[config.mk]
export PLATFORM = ihp-sg13g2
export DESIGN_NAME = control_sequencer
export DESIGN_NICKNAME = d
export VERILOG_FILES = /design/src/rtl/control_sequencer.sv
export SDC_FILE = /design/constraint.sdc
export NUM_CORES = 1
export LEC_CHECK = 0
export ABC_AREA = 1
export BUFFER_PORTS_ARGS = -buffer_cell sg13g2_buf_1
export CAP_MARGIN = 15
export CORE_UTILIZATION = 35
export DETAILED_ROUTE_END_ITERATION = 16
export GPL_TIMING_DRIVEN = 0
export PLACE_DENSITY = 0.56
export SLEW_MARGIN = 20
export SYNTH_ARGS = -nofsm -noshare
export SYNTH_HDL_FRONTEND = slang
export SYNTH_SLANG_ARGS = --single-unit
[constraint.sdc]
create_clock -name clk -period 2.4 [get_ports clk]
set_input_delay 0 -clock clk [delete_from_list [all_inputs] [get_ports clk]]
set_output_delay 0 -clock clk [all_outputs]
set_load 0.1 [all_outputs]
[src/rtl/control_sequencer.sv]
// Hardwired multi-cycle control FSM: fetch/decode/execute with memory-ready stalls and halt.
// Optional CTRL_SINGLE_STEP_EN adds a step input and a PAUSE state after each instruction.
module control_sequencer #(
  parameter int REG_SIZE = 32
) (
  input  logic                clk,
  input  logic                reset_n,
  input  logic [REG_SIZE-1:0] ir,
  input  logic                mem_ready,
`ifdef CTRL_SINGLE_STEP_EN
  input  logic                step,
`endif
  output logic                gra,
  output logic                grb,
  output logic                grc,
  output logic                r_in,
  output logic                r_out,
  output logic                ba_out,
  output logic                pc_out,
  output logic                pc_in,
  output logic                incpc,
  output logic                mar_in,
  output logic                mdr_in,
  output logic                mdr_out,
  output logic                ir_in,
  output logic                y_in,
  output logic                z_in,
  output logic                zlo_out,
  output logic                c_out,
  output logic [3:0]          alu_op,
  output logic                read,
  output logic                write,
  output logic                run
);

  localparam logic [3:0] T0    = 4'd0;
  localparam logic [3:0] T1    = 4'd1;
  localparam logic [3:0] T2    = 4'd2;
  localparam logic [3:0] T3    = 4'd3;
  localparam logic [3:0] T4    = 4'd4;
  localparam logic [3:0] T5    = 4'd5;
  localparam logic [3:0] T6    = 4'd6;
  localparam logic [3:0] T7    = 4'd7;
  localparam logic [3:0] HALT  = 4'd8;
  localparam logic [3:0] PAUSE = 4'd9;

`ifdef CTRL_SINGLE_STEP_EN
  localparam logic [3:0] END_STATE = PAUSE;
`else
  localparam logic [3:0] END_STATE = T0;
`endif

  localparam logic [4:0] OP_LD   = 5'b00000;
  localparam logic [4:0] OP_LDI  = 5'b00001;
  localparam logic [4:0] OP_ST   = 5'b00010;
  localparam logic [4:0] OP_ADD  = 5'b00011;
  localparam logic [4:0] OP_SUB  = 5'b00100;
  localparam logic [4:0] OP_AND  = 5'b01010;
  localparam logic [4:0] OP_OR   = 5'b01011;
  localparam logic [4:0] OP_ADDI = 5'b01100;
  localparam logic [4:0] OP_JR   = 5'b10011;
  localparam logic [4:0] OP_JAL  = 5'b10100;
  localparam logic [4:0] OP_HALT = 5'b11011;

  localparam logic [2:0] CL_NOP  = 3'd0;
  localparam logic [2:0] CL_RR   = 3'd1;
  localparam logic [2:0] CL_ADDI = 3'd2;
  localparam logic [2:0] CL_LDI  = 3'd3;
  localparam logic [2:0] CL_LD   = 3'd4;
  localparam logic [2:0] CL_ST   = 3'd5;
  localparam logic [2:0] CL_JR   = 3'd6;
  localparam logic [2:0] CL_JAL  = 3'd7;

  typedef struct packed {
    logic       gra;
    logic       grb;
    logic       grc;
    logic       r_in;
    logic       r_out;
    logic       ba_out;
    logic       pc_out;
    logic       pc_in;
    logic       incpc;
    logic       mar_in;
    logic       mdr_in;
    logic       mdr_out;
    logic       ir_in;
    logic       y_in;
    logic       z_in;
    logic       zlo_out;
    logic       c_out;
    logic       read;
    logic       write;
    logic [3:0] alu_op;
    logic       run;
  } ctl_t;

  function automatic logic [2:0] op_class(input logic [4:0] op);
    case (op)
      OP_ADD, OP_SUB, OP_AND, OP_OR: op_class = CL_RR;
      OP_ADDI:                       op_class = CL_ADDI;
      OP_LDI:                        op_class = CL_LDI;
      OP_LD:                         op_class = CL_LD;
      OP_ST:                         op_class = CL_ST;
      OP_JR:                         op_class = CL_JR;
      OP_JAL:                        op_class = CL_JAL;
      default:                       op_class = CL_NOP;
    endcase
  endfunction

  function automatic logic [3:0] rr_alu_code(input logic [4:0] op);
    case (op)
      OP_SUB:  rr_alu_code = 4'd1;
      OP_AND:  rr_alu_code = 4'd2;
      OP_OR:   rr_alu_code = 4'd3;
      default: rr_alu_code = 4'd0;
    endcase
  endfunction

  logic [3:0] state_q, state_d;
  logic [4:0] op_q, op_d;
  logic       started_q, started_d;
  logic [2:0] cls_q_s, cls_d_s;
  ctl_t       ctl_q, ctl_d;
  logic       unused_ir_s;

  assign unused_ir_s = ^ir[REG_SIZE-6:0];
  assign cls_q_s     = op_class(op_q);
  assign cls_d_s     = op_class(op_d);

  // Next-state: the first cycle after reset presents T0; memory steps wait for mem_ready.
  always_comb begin
    state_d   = state_q;
    op_d      = op_q;
    started_d = 1'b1;
    if (!started_q) begin
      state_d = T0;
    end else begin
      case (state_q)
        T0: state_d = T1;
        T1: state_d = mem_ready ? T2 : T1;
        T2: begin
          state_d = T3;
          op_d    = ir[REG_SIZE-1 -: 5];
        end
        T3: begin
          case (cls_q_s)
            CL_RR, CL_ADDI, CL_LDI, CL_LD, CL_ST, CL_JAL: state_d = T4;
            CL_JR:   state_d = END_STATE;
            default: state_d = (op_q == OP_HALT) ? HALT : END_STATE;
          endcase
        end
        T4: state_d = (cls_q_s == CL_JAL) ? END_STATE : T5;
        T5: state_d = ((cls_q_s == CL_LD) || (cls_q_s == CL_ST)) ? T6 : END_STATE;
        T6: state_d = ((cls_q_s == CL_LD) && !mem_ready) ? T6 : T7;
        T7: state_d = ((cls_q_s == CL_ST) && !mem_ready) ? T7 : END_STATE;
        HALT: state_d = HALT;
`ifdef CTRL_SINGLE_STEP_EN
        PAUSE: state_d = step ? T0 : PAUSE;
`else
        PAUSE: state_d = T0;
`endif
        default: state_d = T0;
      endcase
    end
  end

  // Strobe decode of the upcoming state, so the registered outputs always match state_q.
  always_comb begin
    ctl_d     = '0;
    ctl_d.run = (state_d != HALT);
    case (state_d)
      T0: begin
        ctl_d.pc_out = 1'b1; ctl_d.mar_in = 1'b1; ctl_d.incpc = 1'b1;
        ctl_d.alu_op = 4'd4; ctl_d.z_in   = 1'b1;
      end
      T1: begin
        ctl_d.zlo_out = 1'b1; ctl_d.pc_in = 1'b1; ctl_d.read = 1'b1; ctl_d.mdr_in = 1'b1;
      end
      T2: begin
        ctl_d.mdr_out = 1'b1; ctl_d.ir_in = 1'b1;
      end
      T3: begin
        case (cls_d_s)
          CL_RR, CL_ADDI: begin
            ctl_d.grb = 1'b1; ctl_d.r_out = 1'b1; ctl_d.y_in = 1'b1;
          end
          CL_LDI, CL_LD, CL_ST: begin
            ctl_d.grb = 1'b1; ctl_d.ba_out = 1'b1; ctl_d.y_in = 1'b1;
          end
          CL_JR: begin
            ctl_d.gra = 1'b1; ctl_d.r_out = 1'b1; ctl_d.pc_in = 1'b1;
          end
          // R15 is forced by select_encode, so no register-select strobe here.
          CL_JAL: begin
            ctl_d.pc_out = 1'b1; ctl_d.r_in = 1'b1;
          end
          default: ctl_d.run = 1'b1;
        endcase
      end
      T4: begin
        case (cls_d_s)
          CL_RR: begin
            ctl_d.grc = 1'b1; ctl_d.r_out = 1'b1; ctl_d.z_in = 1'b1;
            ctl_d.alu_op = rr_alu_code(op_d);
          end
          CL_ADDI, CL_LDI, CL_LD, CL_ST: begin
            ctl_d.c_out = 1'b1; ctl_d.z_in = 1'b1; ctl_d.alu_op = 4'd0;
          end
          CL_JAL: begin
            ctl_d.gra = 1'b1; ctl_d.r_out = 1'b1; ctl_d.pc_in = 1'b1;
          end
          default: ctl_d.run = 1'b1;
        endcase
      end
      T5: begin
        case (cls_d_s)
          CL_RR, CL_ADDI, CL_LDI: begin
            ctl_d.zlo_out = 1'b1; ctl_d.gra = 1'b1; ctl_d.r_in = 1'b1;
          end
          CL_LD, CL_ST: begin
            ctl_d.zlo_out = 1'b1; ctl_d.mar_in = 1'b1;
          end
          default: ctl_d.run = 1'b1;
        endcase
      end
      T6: begin
        case (cls_d_s)
          CL_LD: begin
            ctl_d.read = 1'b1; ctl_d.mdr_in = 1'b1;
          end
          CL_ST: begin
            ctl_d.gra = 1'b1; ctl_d.r_out = 1'b1; ctl_d.mdr_in = 1'b1;
          end
          default: ctl_d.run = 1'b1;
        endcase
      end
      T7: begin
        case (cls_d_s)
          CL_LD: begin
            ctl_d.mdr_out = 1'b1; ctl_d.gra = 1'b1; ctl_d.r_in = 1'b1;
          end
          CL_ST: ctl_d.write = 1'b1;
          default: ctl_d.run = 1'b1;
        endcase
      end
      default: ctl_d.alu_op = 4'd0;
    endcase
  end

  // State, opcode and strobe registers; reset leaves only run asserted.
  always_ff @(posedge clk or negedge reset_n) begin
    if (!reset_n) begin
      state_q   <= T0;
      op_q      <= 5'd0;
      started_q <= 1'b0;
      ctl_q     <= {23'd0, 1'b1};
    end else begin
      state_q   <= state_d;
      op_q      <= op_d;
      started_q <= started_d;
      ctl_q     <= ctl_d;
    end
  end

  assign gra     = ctl_q.gra;
  assign grb     = ctl_q.grb;
  assign grc     = ctl_q.grc;
  assign r_in    = ctl_q.r_in;
  assign r_out   = ctl_q.r_out;
  assign ba_out  = ctl_q.ba_out;
  assign pc_out  = ctl_q.pc_out;
  assign pc_in   = ctl_q.pc_in;
  assign incpc   = ctl_q.incpc;
  assign mar_in  = ctl_q.mar_in;
  assign mdr_in  = ctl_q.mdr_in;
  assign mdr_out = ctl_q.mdr_out;
  assign ir_in   = ctl_q.ir_in;
  assign y_in    = ctl_q.y_in;
  assign z_in    = ctl_q.z_in;
  assign zlo_out = ctl_q.zlo_out;
  assign c_out   = ctl_q.c_out;
  assign alu_op  = ctl_q.alu_op;
  assign read    = ctl_q.read;
  assign write   = ctl_q.write;
  assign run     = ctl_q.run;

endmodule

==> results.toml, run 1 <==
[placement]
globalplace.congestion = 0.454
pre_cts_ws_ns = 0.616
port_buffers = 30
dp_hpwl_mm = 4.23

[global_routing]
grt_overflow = 0
track_usage = 0.0505
antenna_found_initial = 0
grt_pass1_vias = 1443
grt_max_degree = 9
grt_first_pass_wirelength_mm = 8.77

[die]
die_w_um = 127
ios = 59
die_area_sq_um = 16100
die_y_um = 127
core_sq_um = 7930
start_util = 0.372
num_rows = 23
nWellTaps = 0

[sta]
whs_ns = 0.0379
fin_crit_sh = 0.744
finalSetupTns_ns = 0
layout_setup_ws_ns = 0.615
slew_violations = 0
finalHoldViolations = 0
skew_ns = 0.00679
worstMarginPinSlew_ns = 0.430
fmax_mhz = 560
slew_headroom = 0.828
finalSetupViolCount = 0
drv_fanout = 0
rsz0062_at_grt = "no"
fin_crit_ns = 1.78

[critical_path]
critPathLaunchType = "flop"
worstPathArrival_ns = 1.88
crit_fanout = 8
critPathRequiredTime_ns = 2.50
r2r-start = "state_q[1]"
critPathBufInv = 5
crit_path_cell_trace = "inv_4, nor2_2, nand3_1, buf_4, buf_1, o21ai_1, inv_4, a21oi_1, nand2_1, inv_1, nor2_1, nand2_2, nand2_2, a21oi_1"
max_stage_delay_ns = 0.27
slowest_stage = "o21ai_1"
path_delay_family = "simple AND/OR/NAND/NOR gates"
end_kind = "flop"
crit_path_start = "state_q[1]"
critical_path_class = "reg -> reg"

[power]
p_sw_mw = 0.522
seqPwrFrac = 0.525
p_clk_frac = 0.162
internal_power_mw = 1.05
pwr-share-comb = 0.312
p_per_area_nw_per_um2 = 470
ir_drop_uv = 3980
finalPower_mw = 1.57
power_leakage_nw = 290
swShare = 0.332

[route]
ant_nets = 0
wl_metal4_um = 64
wl_per_cell_um = 20.9
dr_total_vias = 1368
dr.pass1.iters = 4
drcViolationCount = 0
drt_iter0_drc = 46
dr_wl_metal3_mm = 2.33
metal2_length_mm = 2.87
routed_via_density = 5.45
drt_wl_total_mm = 5.26

[synthesis]
syn_inst = 205
yosys_warnings = 1
yosysUniqueCellTypes = 28
syn_area_sq_um = 2950
synthFlopType = "dfrbpq_1"
ys_seq_area_frac = 0.515
avgSynthCellArea_sq_um = 14.4
syn_nets = 240
ys_seq_elements = 31

[clocking]
cts_buffers = 9
htree_levels = 3
cts_sinks = 31
cts_tree = "built"
cts_setup_buffers = 0
clkSlewWorstSetupHoldPaths_ns = 0.04
clockBufferDepth = 2
clockRootBuffer = "buf_4"
clock_latency_ns = 0.22
cts_hold_buf = 0
post_cts_resized = 0

[cells_and_area]
mostFrequentLayoutCell = "nand2_1"
largest_register_ffs = 5
area_growth_pct = 13.5
layout-drive-gt1-share = 0.120
antenna_cells = 0
utilization = 0.422
layout_common_cells = "44 x nand2_1, 39 x buf_1, 31 x dfrbpq_1"
nets = 287
largest_register = "op_q"

[run]
cap_viol_max_count = 0

[outcome]
status = "finished clean"

[worst_hold_path]
hold_path.class = "in -> reg"
hp-start = "ir[29]"
[area by class of cell]
cell class              instances  area, sq um
tie cells                       2         14.5
inverters                      31          183
fillers                       535         4580
clock inverters                 1         5.44
flip-flops and latches         31         1520
multi-input cells             137         1200
plain buffers                   4         36.3
repair buffers                 36          261
clock buffers                   9          131
[final timing paths]
path | depth (start not counted) | end | slack [ns]
min in group asynchronous | 2 | r_in | 0.08
worst min-delay path | 3 | op_q[2] | 0.04
worst max register to register | 14 | alu_op[0] | 0.62
worst max-delay path | 14 | alu_op[0] | 0.62
worst min register to register | 2 | state_q[1] | 0.40
max in group asynchronous | 4 | c_out | 1.77
[worst min-delay path: cells and delay by family]
family / cells / cell delay [ns]
simple gates: 2 / 0.15
buf+inv: 1 / 0.05
[cells by family after synthesis]
group,count (synthesis),share of synthesized area
buffers and inverters,35,0.0744
flip-flops,31,0.515
XOR/XNOR,1,0.00492
AO/OA/AOI/OAI,17,0.0560
other,2,0.00492
AND/OR/NAND/NOR,119,0.345
[cell usage after synthesis, types with 2 or more instances]
master / number / area [sq um]
nor2b_1: 4 / 36.3
inv_4: 2 / 21.8
nand2_1: 44 / 319
nor2_1: 19 / 138
nor2_2: 3 / 32.7
buf_1: 3 / 21.8
nand4_1: 2 / 21.8
nand3_1: 20 / 181
inv_1: 27 / 147
nand2b_1: 3 / 27.2
nor3_2: 2 / 32.7
a21oi_1: 10 / 90.7
inv_2: 2 / 14.5
nand3b_1: 2 / 25.4
nand2_2: 9 / 98.0
dfrbpq_1: 31 / 1520
o21ai_1: 4 / 36.3
nor3_1: 7 / 63.5
nor4_1: 2 / 21.8
[routing by layer]
layer,global-route usage,share of wire
Metal2,0.134,0.55
Metal3,0.0752,0.44
Metal5,0,0
Metal4,0,0.012
[metrics by stage]
stage	area, sq um	cells
3_5_place_dp	3210	241
3_3_place_gp	3170	235
4_1_cts	3350	251
5_1_grt	3350	251
6_report	3350	251
2_1_floorplan	2950	205
[power by group through the flow]
stage	clock, mW	sequential [mW]	combinational [mW]
after floorplan	0	0.930	0.298
after global placement	0	0.835	0.489
after detailed placement	0	0.834	0.492
after CTS	0.267	0.827	0.493
after global routing	0.286	0.833	0.554
final	0.256	0.827	0.492
Note: power is estimated with default switching activity, not from simulation.
==> run 2, diff against run 1 <==
--- a/config.mk
+++ b/config.mk
@@ -11,7 +11,7 @@
 export CORE_UTILIZATION = 35
 export DETAILED_ROUTE_END_ITERATION = 16
 export GPL_TIMING_DRIVEN = 0
-export PLACE_DENSITY = 0.56
+export PLACE_DENSITY = 0.58
 export SLEW_MARGIN = 20
 export SYNTH_ARGS = -nofsm -noshare
 export SYNTH_HDL_FRONTEND = slang
==> constraint.sdc (replaced) <==
create_clock -name clk -period 1.6 [get_ports clk]
set_input_delay 0 -clock clk [delete_from_list [all_inputs] [get_ports clk]]
set_output_delay 0 -clock clk [all_outputs]
set_load 0.1 [all_outputs]
==> run 2 against run 1 <==
Net effect: critical path depth fell by 1; worst hold slack worse by 0.0091 ns; highest routed layer unchanged; register-to-register slack worse by 0.53 ns; non-clock buffer count grew 15; first-iteration DRC count rose by 20%; sequential share of layout area is 2.3 points lower; global-route usage down 0.40 points; maximum frequency up 18%.
==> results.toml, run 2 (synthesized netlist as in run 1, its figures left out) <==
[clocking]
clock_latency_ns = 0.22
cts_buffers = 9
htree_levels = 3
clockRootBuffer = "buf_4"
clkSlewWorstSetupHoldPaths_ns = 0.04
clockBufferDepth = 2
cts_sinks = 31
cts_tree = "built"

[worst_hold_path]
hold_path.class = "in -> reg"
worstHoldPathCells = 3
min_to = "op_q[2]"
hp-start = "ir[29]"

[cells_and_area]
fillers = 513
layout-drive-gt1-share = 0.195
largest_register = "op_q"
mostFrequentLayoutCell = "buf_1"
nets = 302
area_growth_pct = 20.3
layout_common_cells = "51 x buf_1, 37 x nand2_1, 28 x inv_1"
antenna_cells = 0
largest_register_ffs = 5

[critical_path]
rrSetupSlack_ns = 0.09
worstPathArrival_ns = 1.61
critPathLaunchType = "flop"
reg2reg_to = "alu_op[0]"
critPathRequiredTime_ns = 1.69
end_kind = "flop"
reg2regPathDepth = 13
crit_fanout = 5
critical_path_class = "reg -> reg"
r2r-start = "started_q"

[die]
die_y_um = 127
core_sq_um = 7930
ios = 59
die_w_um = 127
num_rows = 23
nWellTaps = 0
start_util = 0.372
die_area_sq_um = 16100

[outcome]
status = "finished clean"

[power]
p_per_area_nw_per_um2 = 694
ir_drop_uv = 7010
power_leakage_nw = 285
finalPower_mw = 2.46

[sta]
rsz0062_at_grt = "yes"
finalSetupTns_ns = 0
slew_headroom = 0.829
worstMarginPinSlew_ns = 0.430
finalHoldViolations = 0
fmax_mhz = 661
slew_violations = 0
finalSetupViolCount = 0
fin_crit_ns = 1.51
drv_fanout = 0
skew_ns = 0.00322
fin_crit_sh = 0.946

[global_routing]
grt_max_degree = 9
grt_first_pass_wirelength_mm = 8.19
grt_overflow = 0
track_usage = 0.0466
antenna_found_initial = 0
grt_pass1_vias = 1386

[route]
drt_iter0_drc = 55
wl_metal4_um = 41
dr.pass1.iters = 4
drt_wl_total_mm = 5.26
ant_nets = 0
metal2_length_mm = 2.84
routed_via_density = 5.29
dr_total_vias = 1407
wl_per_cell_um = 19.8
dr_wl_metal3_mm = 2.38
drcViolationCount = 0

[placement]
dp_hpwl_mm = 4.04
globalplace.congestion = 0.466
port_buffers = 30

[run]
cap_viol_max_count = 0
-- run 2: cell count changes in the layout (fill, tap and decap cells not counted), moves of 2 or more --
| cell | before | now |
|---|---|---|
| a21oi_2 | 1 | 3 |
| dfrbpq_1 | 31 | 26 |
| buf_1 | 39 | 51 |
| nor2_1 | 19 | 14 |
| nand2_1 | 44 | 37 |
| nand2_2 | 9 | 16 |
| a21oi_1 | 10 | 8 |
| nor2_2 | 3 | 8 |
| dfrbpq_2 | 0 | 5 |
-- run 2: report_power, final --
part / internal, mW / switching, mW / total (mW)
logic: 0.238 / 0.594 / 0.832
clock network: 0.207 / 0.172 / 0.379
registers: 1.19 / 0.0569 / 1.25
total: 1.64 / 0.823 / 2.46
-- run 2: timing repair --
action / 4_1_cts / 5_1_grt
setup buffers: 5 / 11
gates resized for setup: 5 / 18
hold buffers: 0 / 0
pin swaps: 2 / 8
endpoints found under the setup margin: 15 / 17
-- run 2: final cells by class --
cell class	count	area, sq um	share of cell area
buffer	4	36.3	0.0102
clock buffer	9	131	0.0368
clock inverter	1	5.44	0.00153
inverter	31	187	0.0527
multi-input combinational	137	1250	0.353
sequential	31	1530	0.430
tie	2	14.5	0.00409
timing repair buffer	51	396	0.111
-- run 2: worst max path at each step --
| stage | slack (ns) | end | cells after the start | startpoint |
|---|---|---|---|---|
| final | 0.09 | alu_op[0] | 13 | started_q |
| after global routing | -0.05 | alu_op[0] | 13 | started_q |
| after global placement | -0.07 | alu_op[0] | 11 | state_q[1] |
| after detailed placement | -0.22 | alu_op[0] | 12 | state_q[1] |
| after CTS | 0.03 | alu_op[0] | 15 | state_q[2] |
| after floorplan | 0.23 | mdr_out | 13 | state_q[1] |
-- run 2: critical path, cell delays in order (launching register included) --
cell      delay, ns
dfrbpq_2       0.22
inv_1          0.07
nor3_2         0.16
nand3_1        0.12
nand2_2        0.09
nand3_1        0.13
nand2_1        0.09
nand2_2        0.07
nand2_2        0.05
nand3_1        0.09
buf_4          0.11
nand2_2        0.04
nand2_2        0.07
a21oi_1        0.07
-- run 2: metrics by stage --
step / cells / setup slack (ns) / utilization / hold slack (ns) / instance area (sq um)
5_1_grt: 266 / -0.0526 / 0.448 / 0.0214 / 3550
4_1_cts: 256 / 0.0285 / 0.430 / 0.0244 / 3410
3_3_place_gp: 235 / -0.0701 / 0.400 / 0.247 / 3170
6_report: 266 / 0.0861 / 0.448 / 0.0288 / 3550
2_1_floorplan: 205 / 0.226 / - / 0.0970 / 2950
3_5_place_dp: 241 / -0.216 / 0.405 / 0.248 / 3210
-- run 2: routing by layer --
layer / part of all wire / global-route usage
Metal2: 0.54 / 0.114
Metal3: 0.45 / 0.0768
Metal4: 0.0078 / 0
Metal5: 0 / 0
==> run 3, diff against run 2 <==
--- a/config.mk
+++ b/config.mk
@@ -12,6 +12,7 @@
 export DETAILED_ROUTE_END_ITERATION = 16
 export GPL_TIMING_DRIVEN = 0
 export PLACE_DENSITY = 0.58
+export REMOVE_ABC_BUFFERS = 1
 export SLEW_MARGIN = 20
 export SYNTH_ARGS = -nofsm -noshare
 export SYNTH_HDL_FRONTEND = slang
==> run 3 against run 2 <==
Net effect: worst hold slack gained 0.00064 ns; register-to-register slack better by 0.05 ns; critical path depth did not move.
==> results.toml, run 3 (synthesized netlist as in run 1, its figures left out) <==
[sta]
finalHoldViolations = 0
slew_headroom = 0.831
fin_crit_ns = 1.47
finalSetupViolCount = 0
slew_violations = 0
whs_ns = 0.0295
fmax_mhz = 681
drv_fanout = 0
worstMarginPinSlew_ns = 0.425
rsz0062_at_grt = "yes"
skew_ns = 0.00621
fin_crit_sh = 0.918

[route]
routed_via_density = 5.33
ant_nets = 0
wl_per_cell_um = 19.7
drt_iter0_drc = 72
dr_wl_metal3_mm = 2.35
wl_metal4_um = 82
dr.pass1.iters = 4
metal2_length_mm = 2.84
drcViolationCount = 0
dr_total_vias = 1428
drt_wl_total_mm = 5.27

[cells_and_area]
final_cells = 268
largest_register = "op_q"
stdcell_area_sq_um = 3560
mostFrequentLayoutCell = "buf_1"
largest_register_ffs = 5
layout_common_cells = "53 x buf_1, 38 x nand2_1, 28 x inv_1"
nets = 304
antenna_cells = 0
area_growth_pct = 20.6
utilization = 0.449
layout-drive-gt1-share = 0.201

[clocking]
clockRootBuffer = "buf_4"
cts_tree = "built"
cts_sinks = 31
cts_buffers = 9
cts_hold_buf = 0
htree_levels = 3
clkSlewWorstSetupHoldPaths_ns = 0.04
clockBufferDepth = 2
clock_latency_ns = 0.22

[power]
power_leakage_nw = 283
ir_drop_uv = 7450
p_per_area_nw_per_um2 = 698
finalPower_mw = 2.48

[critical_path]
crit_path_cell_trace = "inv_1, nor3_2, nand3_1, nand2_2, nand3_1, nand2_1, nand2_2, nand2_2, nand3_1, buf_4, nor2_1, nand2_1, nand3_1"
r2r-start = "started_q"
crit_path_start = "started_q"
reg2reg_to = "r_out"
path_delay_family = "simple AND/OR/NAND/NOR gates"
max_stage_delay_ns = 0.22
rrSetupSlack_ns = 0.13
reg2regPathDepth = 13
cp_common_cell = "nand3_1"
critical_path_class = "reg -> reg"
path_depth = 13
critPathBufInv = 2
critPathRequiredTime_ns = 1.70
slowest_stage = "dfrbpq_2"
worstPathArrival_ns = 1.57
crit_fanout = 5
worstSetupEndpoint = "r_out"
end_kind = "flop"
critPathLaunchType = "flop"

[die]
ios = 59
die_w_um = 127
die_area_sq_um = 16100
num_rows = 23
start_util = 0.372
die_y_um = 127
nWellTaps = 0
core_sq_um = 7930

[global_routing]
grt_pass1_vias = 1437
track_usage = 0.0474
grt_max_degree = 9
antenna_found_initial = 0
grt_first_pass_wirelength_mm = 8.37
grt_overflow = 0

[placement]
place_area_sq_um = 3180
dp_cells = 237
globalplace.congestion = 0.486
dp_hpwl_mm = 4.05
port_buffers = 30

[worst_hold_path]
hold_path.class = "in -> reg"

[run]
cap_viol_max_count = 0

[outcome]
status = "finished clean"
==> run 3: cell count changes in the layout (fill, tap and decap cells not counted) <==
cell	change
nand2b_1	-1
buf_1	+2
nor2b_1	-1
nand2_1	+1
nor2_1	-1
nor2b_2	+1
nand2_2	-1
buf_2	+1
nor2_2	+1
buf_8	-1
nand2b_2	+1
==> run 3: metrics by stage <==
step           setup TNS [ns]  worst slack (ns)
6_report                    0             0.131
5_1_grt                -0.307           -0.0552
4_1_cts                     0           0.00728
2_1_floorplan               0            0.0486
3_5_place_dp            -2.75            -0.241
3_3_place_gp            -5.22            -0.391
==> run 3: area by class of cell <==
cell class              instances  area, sq um
multi-input cells             137         1260
flip-flops and latches         31         1530
tie cells                       2         14.5
clock inverters                 1         5.44
inverters                      31          187
fillers                       519         4370
clock buffers                   9          131
repair buffers                 57          432
==> run 3: report_power, final <==
group	total, mW	switching, mW	internal (mW)
combinational	0.852	0.604	0.248
clock	0.382	0.175	0.207
sequential	1.25	0.0573	1.19
total	2.48	0.836	1.65
==> run 3: worst min-delay path by stage <==
stage | startpoint | to | slack, ns | cells after the start
after floorplan | reset_n | alu_op[0] | 0.1 | 0
after global placement | ir[29] | op_q[2] | 0.25 | 3
after detailed placement | ir[29] | op_q[2] | 0.25 | 3
after CTS | ir[29] | op_q[2] | 0.03 | 3
after global routing | ir[29] | op_q[2] | 0.03 | 3
final | ir[29] | op_q[2] | 0.03 | 3
==> run 3: timing repair <==
| item | CTS | global route |
|---|---|---|
| gates resized for setup | 4 | 20 |
| setup endpoints to repair | 16 | 19 |
| setup buffers | 5 | 16 |
| pin swaps | 3 | 15 |
==> run 3: layer usage <==
metal | global-route usage | up-vias | share of wire
Metal5 | 0 | - | 0
Metal4 | 0 | 0 | 0.016
Metal1 | - | 795 | -
Metal3 | 0.0779 | 22 | 0.45
Metal2 | 0.116 | 611 | 0.54
==> run 3: worst register-to-register path, delay by kind of cell, from the launching register on <==
family	cells	stage delay, ns
buf+inv	2	0.18
simple gates	11	0.96
flops	1	0.22
